<file path="src/rtl/dcfifo_pkg.sv">
// Shared types for the single-clock dcfifo: the per-edge operation decode
// used by the pointer/count logic.
package dcfifo_pkg;

  typedef enum logic [1:0] {
    OP_IDLE = 2'b00,
    OP_WR   = 2'b01,
    OP_RD   = 2'b10,
    OP_WRRD = 2'b11
  } fifo_op_e;

  function automatic fifo_op_e fifo_op(input logic wr, input logic rd);
    return fifo_op_e'({rd, wr});
  endfunction

endpackage

</file>
<file path="src/rtl/dcfifo_ram.sv">
// Simple dual-port register array: one write port and one registered read port.
// Optional write-through forwards same-edge write data to the read register.
module dcfifo_ram #(
  parameter int width         = 36,
  parameter int depth         = 4,
  parameter int addr_w        = 2,
  parameter bit write_through = 1'b0
) (
  input  logic              clk,
  input  logic              reset,
  input  logic              wr_en,
  input  logic [addr_w-1:0] wr_addr,
  input  logic [width-1:0]  wr_data,
  input  logic              rd_en,
  input  logic [addr_w-1:0] rd_addr,
  output logic [width-1:0]  rd_data
);

  logic [width-1:0] mem [depth];

  always_ff @(posedge clk) begin
    if (wr_en) mem[wr_addr] <= wr_data;
  end

  // Read register is cleared on reset; the array itself is not.
  always_ff @(posedge clk) begin
    if (reset) begin
      rd_data <= '0;
    end else if (rd_en) begin
      if (write_through && wr_en && (wr_addr == rd_addr)) rd_data <= wr_data;
      else                                                rd_data <= mem[rd_addr];
    end
  end

endmodule

</file>
<file path="src/rtl/dcfifo.sv">
// Single-clock FIFO with the dcfifo interface: pointer, count and flag logic
// around a dual-port register array; normal or show-ahead read mode.
module dcfifo
  import dcfifo_pkg::*;
#(
  parameter int    lpm_width               = 36,
  parameter int    lpm_numwords            = 4,
  parameter int    lpm_widthu              = 2,
  parameter string lpm_showahead           = "OFF",
  parameter string overflow_checking       = "ON",
  parameter string underflow_checking      = "ON",
  parameter string intended_device_family  = "Cyclone V",
  parameter string lpm_type                = "dcfifo",
  parameter string clocks_are_synchronized = "TRUE",
  parameter int    rdsync_delaypipe        = 0,
  parameter int    wrsync_delaypipe        = 0,
  parameter string use_eab                 = "ON"
) (
  input  logic                  clk,
  input  logic                  reset,
  input  logic [lpm_width-1:0]  data,
  input  logic                  wrreq,
  input  logic                  rdreq,
  output logic [lpm_width-1:0]  q,
  output logic                  rdempty,
  output logic                  wrempty,
  output logic                  rdfull,
  output logic                  wrfull,
  output logic [lpm_widthu-1:0] rdusedw,
  output logic [lpm_widthu-1:0] wrusedw
);

  localparam bit SHOW_AHEAD = (lpm_showahead == "ON");
  localparam logic [lpm_widthu-1:0] LAST = lpm_widthu'(lpm_numwords - 1);
  localparam logic [lpm_widthu-1:0] ONE  = lpm_widthu'(1);

  // Compatibility parameters are only range-checked; protection is always on.
  localparam bit PARAMS_OK =
    (lpm_numwords >= 2) && ((1 << lpm_widthu) == lpm_numwords) &&
    (lpm_showahead == "ON" || lpm_showahead == "OFF") &&
    (overflow_checking == "ON" || overflow_checking == "OFF") &&
    (underflow_checking == "ON" || underflow_checking == "OFF") &&
    (intended_device_family != "") && (lpm_type != "") &&
    (clocks_are_synchronized != "") && (use_eab != "") &&
    (rdsync_delaypipe >= 0) && (wrsync_delaypipe >= 0);

  if (!PARAMS_OK) begin : g_bad_params
    $error("dcfifo: inconsistent parameters (lpm_numwords/lpm_widthu/mode strings)");
  end

  logic [lpm_widthu-1:0] wr_ptr, rd_ptr, rd_ptr_next, usedw_r;
  logic                  empty_r, full_r;
  logic                  wr_acc, rd_acc;
  logic                  ram_rd_en;

  assign rd_acc      = !reset && rdreq && !empty_r;
  assign wr_acc      = !reset && wrreq && (!full_r || rd_acc);
  assign rd_ptr_next = rd_acc ? rd_ptr + 1'b1 : rd_ptr;

  // Show-ahead keeps the read register loaded with the post-edge head word.
  assign ram_rd_en = SHOW_AHEAD ? (rd_acc || wr_acc) : rd_acc;

  dcfifo_ram #(
    .width        (lpm_width),
    .depth        (lpm_numwords),
    .addr_w       (lpm_widthu),
    .write_through(SHOW_AHEAD)
  ) u_ram (
    .clk    (clk),
    .reset  (reset),
    .wr_en  (wr_acc),
    .wr_addr(wr_ptr),
    .wr_data(data),
    .rd_en  (ram_rd_en),
    .rd_addr(SHOW_AHEAD ? rd_ptr_next : rd_ptr),
    .rd_data(q)
  );

  always_ff @(posedge clk) begin
    if (reset) begin
      wr_ptr  <= '0;
      rd_ptr  <= '0;
      usedw_r <= '0;
      empty_r <= 1'b1;
      full_r  <= 1'b0;
    end else begin
      if (wr_acc) wr_ptr <= wr_ptr + 1'b1;
      rd_ptr <= rd_ptr_next;
      // usedw wraps to 0 at full; full_r disambiguates it from empty.
      unique case (fifo_op(wr_acc, rd_acc))
        OP_WR: begin
          usedw_r <= usedw_r + 1'b1;
          empty_r <= 1'b0;
          full_r  <= (usedw_r == LAST);
        end
        OP_RD: begin
          usedw_r <= usedw_r - 1'b1;
          full_r  <= 1'b0;
          empty_r <= (usedw_r == ONE);
        end
        default: ;
      endcase
    end
  end

  assign rdempty = empty_r;
  assign wrempty = empty_r;
  assign rdfull  = full_r;
  assign wrfull  = full_r;
  assign rdusedw = usedw_r;
  assign wrusedw = usedw_r;

endmodule

</file>
<file path="config.mk">
export PLATFORM = asap7
export DESIGN_NAME = dcfifo
export DESIGN_NICKNAME = d
export VERILOG_FILES = /design/src/rtl/dcfifo_pkg.sv /design/src/rtl/dcfifo_ram.sv /design/src/rtl/dcfifo.sv
export SDC_FILE = /design/constraint.sdc
export NUM_CORES = 1
export LEC_CHECK = 0
export ABC_AREA = 1
export CAP_MARGIN = 20
export CORE_MARGIN = 1
export CORE_UTILIZATION = 50
export CORNER = BC
export DETAILED_ROUTE_END_ITERATION = 16
export DONT_BUFFER_PORTS = 1
export HOLD_SLACK_MARGIN = 5.0
export PLACE_DENSITY = 0.7
export SLEW_MARGIN = 20
export SYNTH_ARGS = -nofsm -noshare
export SYNTH_HDL_FRONTEND = slang
export SYNTH_SLANG_ARGS = --single-unit
</file>
<file path="constraint.sdc">
# times in ps, capacitances in fF
create_clock -name clk -period 241 [get_ports clk]
set_input_delay 48.2 -clock clk [delete_from_list [all_inputs] [get_ports clk]]
set_output_delay 48.2 -clock clk [all_outputs]
set_load 1 [all_outputs]
</file>
==> results.sh, run 1 <==
export IMPL_synth_top_cell_by_area="DFFHQNx1"
export IMPL_io_buffer_count=0
export IMPL_preCtsSetupSlack_ps=31.69
export IMPL_path_clk_slew_ps=18
export IMPL_synth_top_area_share_pct=42.17
export IMPL_critPathSlowestCell="DFFHQNx1"
export IMPL_ctsLongestPathBuffers=2
export IMPL_p_leak_uw=0.08512
export IMPL_grt_pass1_vias=7446
export IMPL_rsz0062_at_grt="false"
export IMPL_cap_violations=0
export IMPL_dieHeight_microns=18.13
export IMPL_ys_seq_elements=188
export IMPL_power_frac_seq_pct=47.1
export IMPL_multi_input_area_sq_um=59.24
export IMPL_post_cts_setup_buffers=0
export IMPL_endpoint_kind="flip-flop"
export IMPL_viasPerCell=6.444
export IMPL_finalSetupViolCount=0
export IMPL_grt_pass1_wl_mm=3.580
export IMPL_tightest_slew_ps=120.1
export IMPL_power_uw=3235
export IMPL_slew_headroom_pct=62.46
export IMPL_critPathLaunchType="flip-flop"
export IMPL_syn_nets=1113
export IMPL_finClkSkew_ps=5.698
export IMPL_critPathArrivalTime_ps=275
export IMPL_initial_core_util_pct=50.72
export IMPL_cts_sink_count=188
export IMPL_final_nets=1155
export IMPL_m2_length_microns=934
export IMPL_fmax_mhz=4598
export IMPL_p_int_uw=2324
export IMPL_yosysUniqueCellTypes=23
export IMPL_drc=0
export IMPL_ir_drop_mv=7.285
export IMPL_cts_tree="done"
export IMPL_dr_total_vias=8023
export IMPL_layout_drive_gt1_share_pct=18.81
export IMPL_comb_power_share_pct=20.7
export IMPL_rows=59
export IMPL_path_delay_family="simple AND/OR/NAND/NOR gates"
export IMPL_syn_inst=1073
export IMPL_hp_class="in2reg"
export IMPL_overflow=0
export IMPL_cp_num_buf_inv=1
export IMPL_synth_area_leaders="DFFHQNx1, OAI21x1, NAND2x1"
export IMPL_routedWlPerCell_microns=1.765
export IMPL_synth_yosys_warnings=1
export IMPL_io_pins=84
export IMPL_required_ps=299
export IMPL_place_gp_congestion=0.5287
export IMPL_worstSetupPathType="reg2reg"
export IMPL_fin_ws_ps=23.53
export IMPL_wirelength_mm=2.198
export IMPL_core_sq_um=256.3
export IMPL_status="complete, no violations"
export IMPL_dr_wl_m3_mm=1.037
export IMPL_post_route_period_util_pct=90.24
export IMPL_slowest_delay_ps=53
export IMPL_path_cells="NAND2x2 > NOR2x2 > NAND2x1 > INVx2 > AOI22x1 > AOI21x1"
export IMPL_initialDrtViolationCount=113
export IMPL_timing_hold_violations_final=0
export IMPL_cts_htree_levels=4
export IMPL_drv_slew=0
export IMPL_crit_fanout=23
export IMPL_routed_top_layer="M5"
export IMPL_diodes=0
export IMPL_post_place_cells=1145
export IMPL_avgSynthCellArea_sq_um=0.1212
export IMPL_postRouteAntennaNets=0
export IMPL_final_cell_count_no_fill=1245
export IMPL_syn_area_sq_um=130.0
export IMPL_die_x_microns=18.13
export IMPL_wl_m4_microns=166
export IMPL_final_period_minus_worst_setup_slack_ps=217.5
export IMPL_pwr_share_clk_pct=32.2
export IMPL_synth_seq_area_share_pct=42.17
export IMPL_first_pass_iters=4
export IMPL_power_density_mw_per_mm2=22960
export IMPL_p_switching_uw=910.3
export IMPL_die_area_sq_um=328.5
export IMPL_cts_buffers=17
export IMPL_worstSkewPairLatency_ps=65
export IMPL_seq_area_sq_um=54.84
export IMPL_grt_max_degree=78
export IMPL_grtUsageTotal_pct=8.476
export IMPL_dp_hpwl_mm=1.393
export IMPL_synthToLayoutAreaGrowth_pct=8.366
export IMPL_swShare_pct=28.14
export IMPL_tns_ps=0
export IMPL_hold_ws_ps=4.526
export IMPL_cts_root_buf="BUFx4"
export IMPL_n_fill_cell=1365
-- registers in the layout, summed over array words and instances, names as in the netlist --
name / flops
rd_ptr: 2
wr_ptr: 2
rdempty: 1
u_ram.mem: 144
rdfull: 1
rdusedw: 2
u_ram.rd_data: 36
-- metal layers --
layer	up-vias	global-route usage, %
M1	3369	-
M2	4281	20.39
M3	301	16.43
M4	72	2.820
M5	0	1.960
M6	0	0
M7	-	0
-- per-stage QoR --
step / area (sq um) / util (%)
after floorplan: 130.0 / -
after global placement: 129.9 / 50.67
after detailed placement: 129.9 / 50.67
after CTS: 139.6 / 54.48
after global routing: 140.9 / 54.96
final: 140.9 / 54.96
-- final timing paths --
check                        startpoint                       endpoint  slack (ps)  cells after the start
min reg2reg  u_ram.mem[2][22]$_DFFE_PP_     u_ram.mem[2][22]$_DFFE_PP_          46                      3
max                rdempty$_SDFFE_PP1P_  u_ram.rd_data[5]$_SDFFE_PP0P_          24                      6
max reg2reg        rdempty$_SDFFE_PP1P_  u_ram.rd_data[5]$_SDFFE_PP0P_          24                      6
min                            data[20]     u_ram.mem[0][20]$_DFFE_PP_           5                      3
-- repair_timing --
item / CTS / global route
hold buffers: 52 / 17
hold endpoints to repair: 161 / 45
gates resized for setup: 0 / 0
-- layout make-up --
class,instances,share of cell area (%)
Clock buffer,23,3.363
Inverter,229,7.151
Timing Repair Buffer,90,5.205
Tap cell,118,2.442
Multi-Input combinational cell,589,42.05
Clock inverter,8,0.8693
Sequential cell,188,38.92
-- worst reg2reg max path, delay by kind of cell (launching register included) --
family / cells / stage delay, ps
AO/OA/AOI/OAI: 2 / 52
AND/OR/NAND/NOR: 3 / 68
buffers and inverters: 1 / 39
flip-flops: 1 / 53
-- cells in the final DEF (no fill, tap or decap), types with 3 or more instances in the layout --
master and count:
INVx1 226, NAND2x1 203, DFFHQNx1 187, OAI21x1 160, OA21x2 73, BUFx2 69, AO21x1 50, NOR2x1 37
AOI21x1 26, BUFx10 16, AND3x1 15, BUFx3 13, AOI22x1 9, BUFx6f 8, NAND2x2 4, OR4x2 4
INVx3 3, AND2x2 3, BUFx12 3
-- cells in the mapped netlist, drive strengths merged --
master	count
INV	229
NOR2	38
XOR2	2
OR4	4
BUF	67
NAND2	207
AND3	15
AOI22	9
OAI21	160
DFFHQN	188
NAND3	1
AND2	3
AOI21	26
NOR3	1
OA21	73
AO21	50
-- power by group through the flow --
stage / Sequential (uW) / Clock, uW / Combinational (uW)
3_3_place_gp: 1560 / 0 / 637
5_1_grt: 1530 / 1090 / 709
6_report: 1520 / 1040 / 670
3_5_place_dp: 1560 / 0 / 640
4_1_cts: 1530 / 1050 / 667
2_1_floorplan: 1560 / 0 / 611
-- kinds of logic after synthesis --
| group | synth area share, % |
|---|---|
| AOI/OAI and AO/OA | 26.79 |
| xor gates and xnor gates | 0.2467 |
| buffers and inverters | 12.31 |
| DFF | 42.17 |
| and+or+nand+nor | 18.48 |
Note: power is estimated with default switching activity, not from simulation.
==> run 2, diff against run 1 <==
Settings changed: CORE_ASPECT_RATIO set to 1.25.
==> results.sh, run 2 (same netlist as run 1, synthesis figures left out) <==
export IMPL_pwr_share_clk_pct=30.7
export IMPL_cts_root_buf="BUFx4"
export IMPL_dp_hpwl_mm=1.433
export IMPL_io_buffer_count=0
export IMPL_cts_sink_count=188
export IMPL_grt_pass1_vias=7409
export IMPL_initialDrtViolationCount=115
export IMPL_worstSkewPairLatency_ps=64
export IMPL_mostFrequentLayoutCells="INVx1, NAND2x1, DFFHQNx1"
export IMPL_n_fill_cell=1380
export IMPL_path_clk_slew_ps=15
export IMPL_fmax_mhz=4866
export IMPL_finClkSkew_ps=5.030
export IMPL_rr_startpoint="rdempty$_SDFFE_PP1P_"
export IMPL_power_density_mw_per_mm2=22490
export IMPL_p_leak_uw=0.08383
export IMPL_core_sq_um=256.0
export IMPL_required_ps=299
export IMPL_routedWlPerCell_microns=1.799
export IMPL_whs_path_depth=3
export IMPL_min_to="u_ram.mem[0][18]$_DFFE_PP_"
export IMPL_final_period_minus_worst_setup_slack_ps=205.5
export IMPL_power_frac_seq_pct=48.2
export IMPL_swShare_pct=30.03
export IMPL_grt_max_degree=63
export IMPL_postRouteAntennaNets=0
export IMPL_wirelength_mm=2.245
export IMPL_slew_headroom_pct=65.67
export IMPL_io_pins=84
export IMPL_hp_class="in2reg"
export IMPL_die_area_sq_um=328.9
export IMPL_viasPerCell=6.316
export IMPL_p_int_uw=2209
export IMPL_tns_ps=0
export IMPL_layout_commonest_cell="INVx1"
export IMPL_preCtsSetupSlack_ps=42.69
export IMPL_status="complete, no violations"
export IMPL_overflow=0
export IMPL_initial_core_util_pct=50.79
export IMPL_rows=66
export IMPL_dieHeight_microns=20.03
export IMPL_drc=0
export IMPL_die_x_microns=16.42
export IMPL_largest_register_ffs=144
export IMPL_r2r_end="u_ram.mem[1][24]$_DFFE_PP_"
export IMPL_grtUsageTotal_pct=8.583
export IMPL_post_route_period_util_pct=85.27
export IMPL_reg_largest_list="u_ram.mem x144, u_ram.rd_data x36"
export IMPL_cts_resized=0
export IMPL_critPathArrivalTime_ps=263
export IMPL_diodes=0
export IMPL_comb_power_share_pct=21.1
export IMPL_ir_drop_mv=6.916
export IMPL_ctsLongestPathBuffers=2
export IMPL_reg2reg_depth=5
export IMPL_final_nets=1143
export IMPL_holdCritStartpoint="data[18]"
export IMPL_cts_htree_levels=4
export IMPL_post_cts_setup_buffers=0
export IMPL_timing_hold_violations_final=0
export IMPL_rsz0062_at_grt="false"
export IMPL_finalSetupViolCount=0
export IMPL_synthToLayoutAreaGrowth_pct=7.973
export IMPL_cap_violations=0
export IMPL_tightest_slew_ps=109.8
export IMPL_cts_buffers=17
export IMPL_endpoint_kind="flip-flop"
export IMPL_cts_tree="done"
export IMPL_worstSetupPathType="reg2reg"
export IMPL_fin_ws_ps=35.50
export IMPL_p_switching_uw=948.1
export IMPL_layout_drive_gt1_share_pct=18.01
export IMPL_grt_pass1_wl_mm=3.609
export IMPL_first_pass_iters=4
export IMPL_crit_fanout=42
export IMPL_place_gp_congestion=0.5340
export IMPL_regMostFlops="u_ram.mem"
export IMPL_dr_total_vias=7882
export IMPL_drv_slew=0
export IMPL_ff2ff_setup_slack_ps=35
export IMPL_critPathLaunchType="flip-flop"
export IMPL_cts_hold_buffers=56
run 2: cell types whose count changed in the layout (fill, tap and decap cells not counted), sizes merged:
| cell | change |
|---|---|
| BUF | -15 |
| CKINVDC | +2 |
| INV | +2 |
run 2: stage by stage:
step	hold WS [ps]	power [uW]	area [sq um]	utilization [%]	instances
finish	6.930	3158	140.4	54.84	1248
global route	5.073	3244	140.4	54.84	1248
CTS	5.001	3174	140.2	54.76	1245
detailed placement	45.08	2204	130.1	50.84	1157
global placement	44.63	2199	130.1	50.84	1157
floorplan	43.47	2170	130.0	-	1073
run 2: power by group through the flow:
stage / clock network (uW) / registers, uW / logic (uW)
3_3_place_gp: 0 / 1560 / 636
2_1_floorplan: 0 / 1560 / 611
3_5_place_dp: 0 / 1560 / 640
6_report: 969 / 1520 / 665
4_1_cts: 980 / 1530 / 668
5_1_grt: 1010 / 1530 / 703
run 2: worst max path at each step:
stage | from | to | slack (ps)
after CTS | rdempty$_SDFFE_PP1P_ | u_ram.mem[3][24]$_DFFE_PP_ | 46
after global routing | rdempty$_SDFFE_PP1P_ | u_ram.mem[3][24]$_DFFE_PP_ | 34
final | rdempty$_SDFFE_PP1P_ | u_ram.mem[1][24]$_DFFE_PP_ | 35
after floorplan | rdempty$_SDFFE_PP1P_ | u_ram.rd_data[29]$_SDFFE_PP0P_ | 61
after detailed placement | rdempty$_SDFFE_PP1P_ | u_ram.mem[3][24]$_DFFE_PP_ | 43
after global placement | rdempty$_SDFFE_PP1P_ | u_ram.mem[2][13]$_DFFE_PP_ | 46
run 2: area by class of cell:
class	instances	area, sq um	share of cell area (%)
well taps	132	3.849	2.742
flip-flops and latches	188	54.84	39.06
repair buffers	78	6.430	4.580
clock inverters	12	2.274	1.620
multi-input cells	589	59.24	42.20
inverters	229	10.07	7.177
clock buffers	20	3.674	2.617
run 2: critical path, cell delays in order, from the launching register on:
cell and delay [ps]:
DFFHQNx1 54, AOI21x1 23, OR4x2 38, BUFx6f 24, NAND2x1 24, OAI21x1 11
run 2: per-layer routing:
metal / global-route usage, % / vias up / wire length [microns]
M1: - / 3346 / -
M2: 18.79 / 4191 / 881
M3: 17.65 / 269 / 1116
M4: 2.701 / 76 / 167
M5: 2.652 / 0 / 79
M6: 0 / 0 / 0
M7: 0 / - / 0
==> run 3, diff against run 2 <==
Settings changed: PLACE_DENSITY 0.7 to 0.75, SLEW_MARGIN 20 to unset.
==> results.sh, run 3 (same netlist as run 1, synthesis figures left out) <==
export IMPL_status="complete, no violations"
export IMPL_postRouteAntennaNets=0
export IMPL_initial_core_util_pct=50.79
export IMPL_path_cells="AOI21x1 > OR4x2 > BUFx6f > NAND2x1 > OAI21x1 > BUFx2"
export IMPL_p_switching_uw=974.7
export IMPL_io_buffer_count=0
export IMPL_slowest_delay_ps=54
export IMPL_drv_slew=0
export IMPL_cts_tree="done"
export IMPL_grtUsageTotal_pct=8.581
export IMPL_fmax_mhz=4240
export IMPL_dr_total_vias=8102
export IMPL_critPathLaunchType="flip-flop"
export IMPL_pwr_share_clk_pct=32.7
export IMPL_hold_ws_ps=7.151
export IMPL_rr_startpoint="rdempty$_SDFFE_PP1P_"
export IMPL_largest_register_ffs=144
export IMPL_wirelength_mm=2.259
export IMPL_swShare_pct=29.88
export IMPL_placed_area_sq_um=130.0
export IMPL_required_ps=306
export IMPL_endpoint_kind="flip-flop"
export IMPL_ff2ff_setup_slack_ps=5
export IMPL_first_pass_iters=4
export IMPL_diodes=0
export IMPL_initialDrtViolationCount=121
export IMPL_final_nets=1154
export IMPL_die_area_sq_um=328.9
export IMPL_worstSetupPathType="reg2reg"
export IMPL_timing_hold_violations_final=0
export IMPL_reg_largest_list="u_ram.mem x144, u_ram.rd_data x36"
export IMPL_cp_num_buf_inv=2
export IMPL_reg2reg_depth=6
export IMPL_cts_root_buf="BUFx4"
export IMPL_finClkSkew_ps=8.449
export IMPL_post_place_cells=1155
export IMPL_final_cell_count_no_fill=1259
export IMPL_power_frac_seq_pct=46.7
export IMPL_drc=0
export IMPL_dr_wl_m3_mm=1.131
export IMPL_min_to="u_ram.mem[1][12]$_DFFE_PP_"
export IMPL_ir_drop_mv=7.387
export IMPL_hp_class="in2reg"
export IMPL_synthToLayoutAreaGrowth_pct=10.15
export IMPL_tightest_slew_ps=178.5
export IMPL_layout_drive_gt1_share_pct=18.81
export IMPL_wl_m4_microns=187
export IMPL_holdCritStartpoint="data[12]"
export IMPL_overflow=0
export IMPL_worstSkewPairLatency_ps=69
export IMPL_ctsLongestPathBuffers=2
export IMPL_io_pins=84
export IMPL_grt_max_degree=86
export IMPL_path_delay_family="simple AND/OR/NAND/NOR gates"
export IMPL_cts_sink_count=188
export IMPL_finalSetupViolCount=0
export IMPL_whs_path_depth=3
export IMPL_critPathSlowestCell="DFFHQNx1"
export IMPL_slew_headroom_pct=44.21
export IMPL_final_area_sq_um=143.2
export IMPL_tns_ps=0
export IMPL_core_sq_um=256.0
export IMPL_final_period_minus_worst_setup_slack_ps=235.8
export IMPL_comb_power_share_pct=20.6
export IMPL_grt_pass1_wl_mm=3.618
export IMPL_place_gp_congestion=0.5361
export IMPL_layout_commonest_cell="INVx1"
export IMPL_r2r_end="u_ram.mem[3][31]$_DFFE_PP_"
export IMPL_p_int_uw=2287
export IMPL_cts_resized=0
export IMPL_dieHeight_microns=20.03
export IMPL_critPathArrivalTime_ps=301
export IMPL_dp_hpwl_mm=1.458
export IMPL_post_route_period_util_pct=97.86
export IMPL_cts_buffers=17
export IMPL_routedWlPerCell_microns=1.794
export IMPL_cts_htree_levels=4
export IMPL_rows=66
export IMPL_mostFrequentLayoutCells="INVx1, NAND2x1, DFFHQNx1"
export IMPL_n_fill_cell=1317
export IMPL_viasPerCell=6.435
export IMPL_regMostFlops="u_ram.mem"
export IMPL_crit_fanout=48
export IMPL_power_density_mw_per_mm2=22780
export IMPL_path_clk_slew_ps=16
export IMPL_rsz0062_at_grt="false"
export IMPL_m2_length_microns=870
export IMPL_die_x_microns=16.42
export IMPL_cap_violations=0
export IMPL_p_leak_uw=0.08498
export IMPL_grt_pass1_vias=7444
[run 3: cell count changes in the layout (fill, tap and decap cells not counted), moves of 3 or more]
cell / previous run / this run
BUFx3: 11 / 8
BUFx2: 60 / 72
CKINVDCx6p67: 0 / 5
INVx8: 3 / 0
[run 3: how the worst max path moves through the flow]
stage,to,startpoint,cells past startpoint
2_1_floorplan,u_ram.rd_data[29]$_SDFFE_PP0P_,rdempty$_SDFFE_PP1P_,7
3_3_place_gp,u_ram.mem[3][27]$_DFFE_PP_,rdempty$_SDFFE_PP1P_,5
3_5_place_dp,u_ram.mem[3][31]$_DFFE_PP_,rdempty$_SDFFE_PP1P_,5
4_1_cts,u_ram.mem[3][31]$_DFFE_PP_,rdempty$_SDFFE_PP1P_,6
5_1_grt,u_ram.mem[3][31]$_DFFE_PP_,rdempty$_SDFFE_PP1P_,6
6_report,u_ram.mem[3][31]$_DFFE_PP_,rdempty$_SDFFE_PP1P_,6
[run 3: worst min-delay path, stage by stage]
cell and delay [ps]:
BUFx2 11, INVx1 17, OAI21x1 8
[run 3: stage by stage]
step	setup WS (ps)	power [uW]	utilization, %
3_3_place_gp	44.74	2199	50.79
6_report	5.169	3262	55.95
4_1_cts	36.85	3273	55.75
5_1_grt	2.435	3348	55.95
3_5_place_dp	40.45	2206	50.79
2_1_floorplan	60.94	2170	-
[run 3: area by class of cell]
| cell class | count | area [sq um] | share of cell area [%] |
|---|---|---|---|
| Clock buffer | 20 | 4.155 | 2.902 |
| Inverter | 229 | 10.07 | 7.035 |
| Clock inverter | 12 | 3.791 | 2.647 |
| Multi-Input combinational cell | 589 | 59.24 | 41.37 |
| Timing Repair Buffer | 89 | 7.261 | 5.070 |
| Tap cell | 132 | 3.849 | 2.688 |
| Sequential cell | 188 | 54.84 | 38.29 |
[run 3: timing repair]
action,CTS,global route
hold endpoints to repair,160,11
hold buffers,65,7
setup buffers,0,0
[run 3: routing by layer]
metal	GRT usage [%]	vias to the layer above	share of wire, %
M7	0	-	0
M2	19.28	4336	39
M6	0	0	0
M4	2.532	72	8.3
M1	-	3368	-
M3	17.39	326	50
M5	2.640	0	3.1
[run 3: power groups by stage]
stage | clock, uW | combinational [uW] | sequential (uW)
finish | 1070 | 673 | 1520
global route | 1110 | 711 | 1530
CTS | 1070 | 673 | 1530
detailed placement | 0 | 641 | 1560
global placement | 0 | 636 | 1560
floorplan | 0 | 611 | 1560
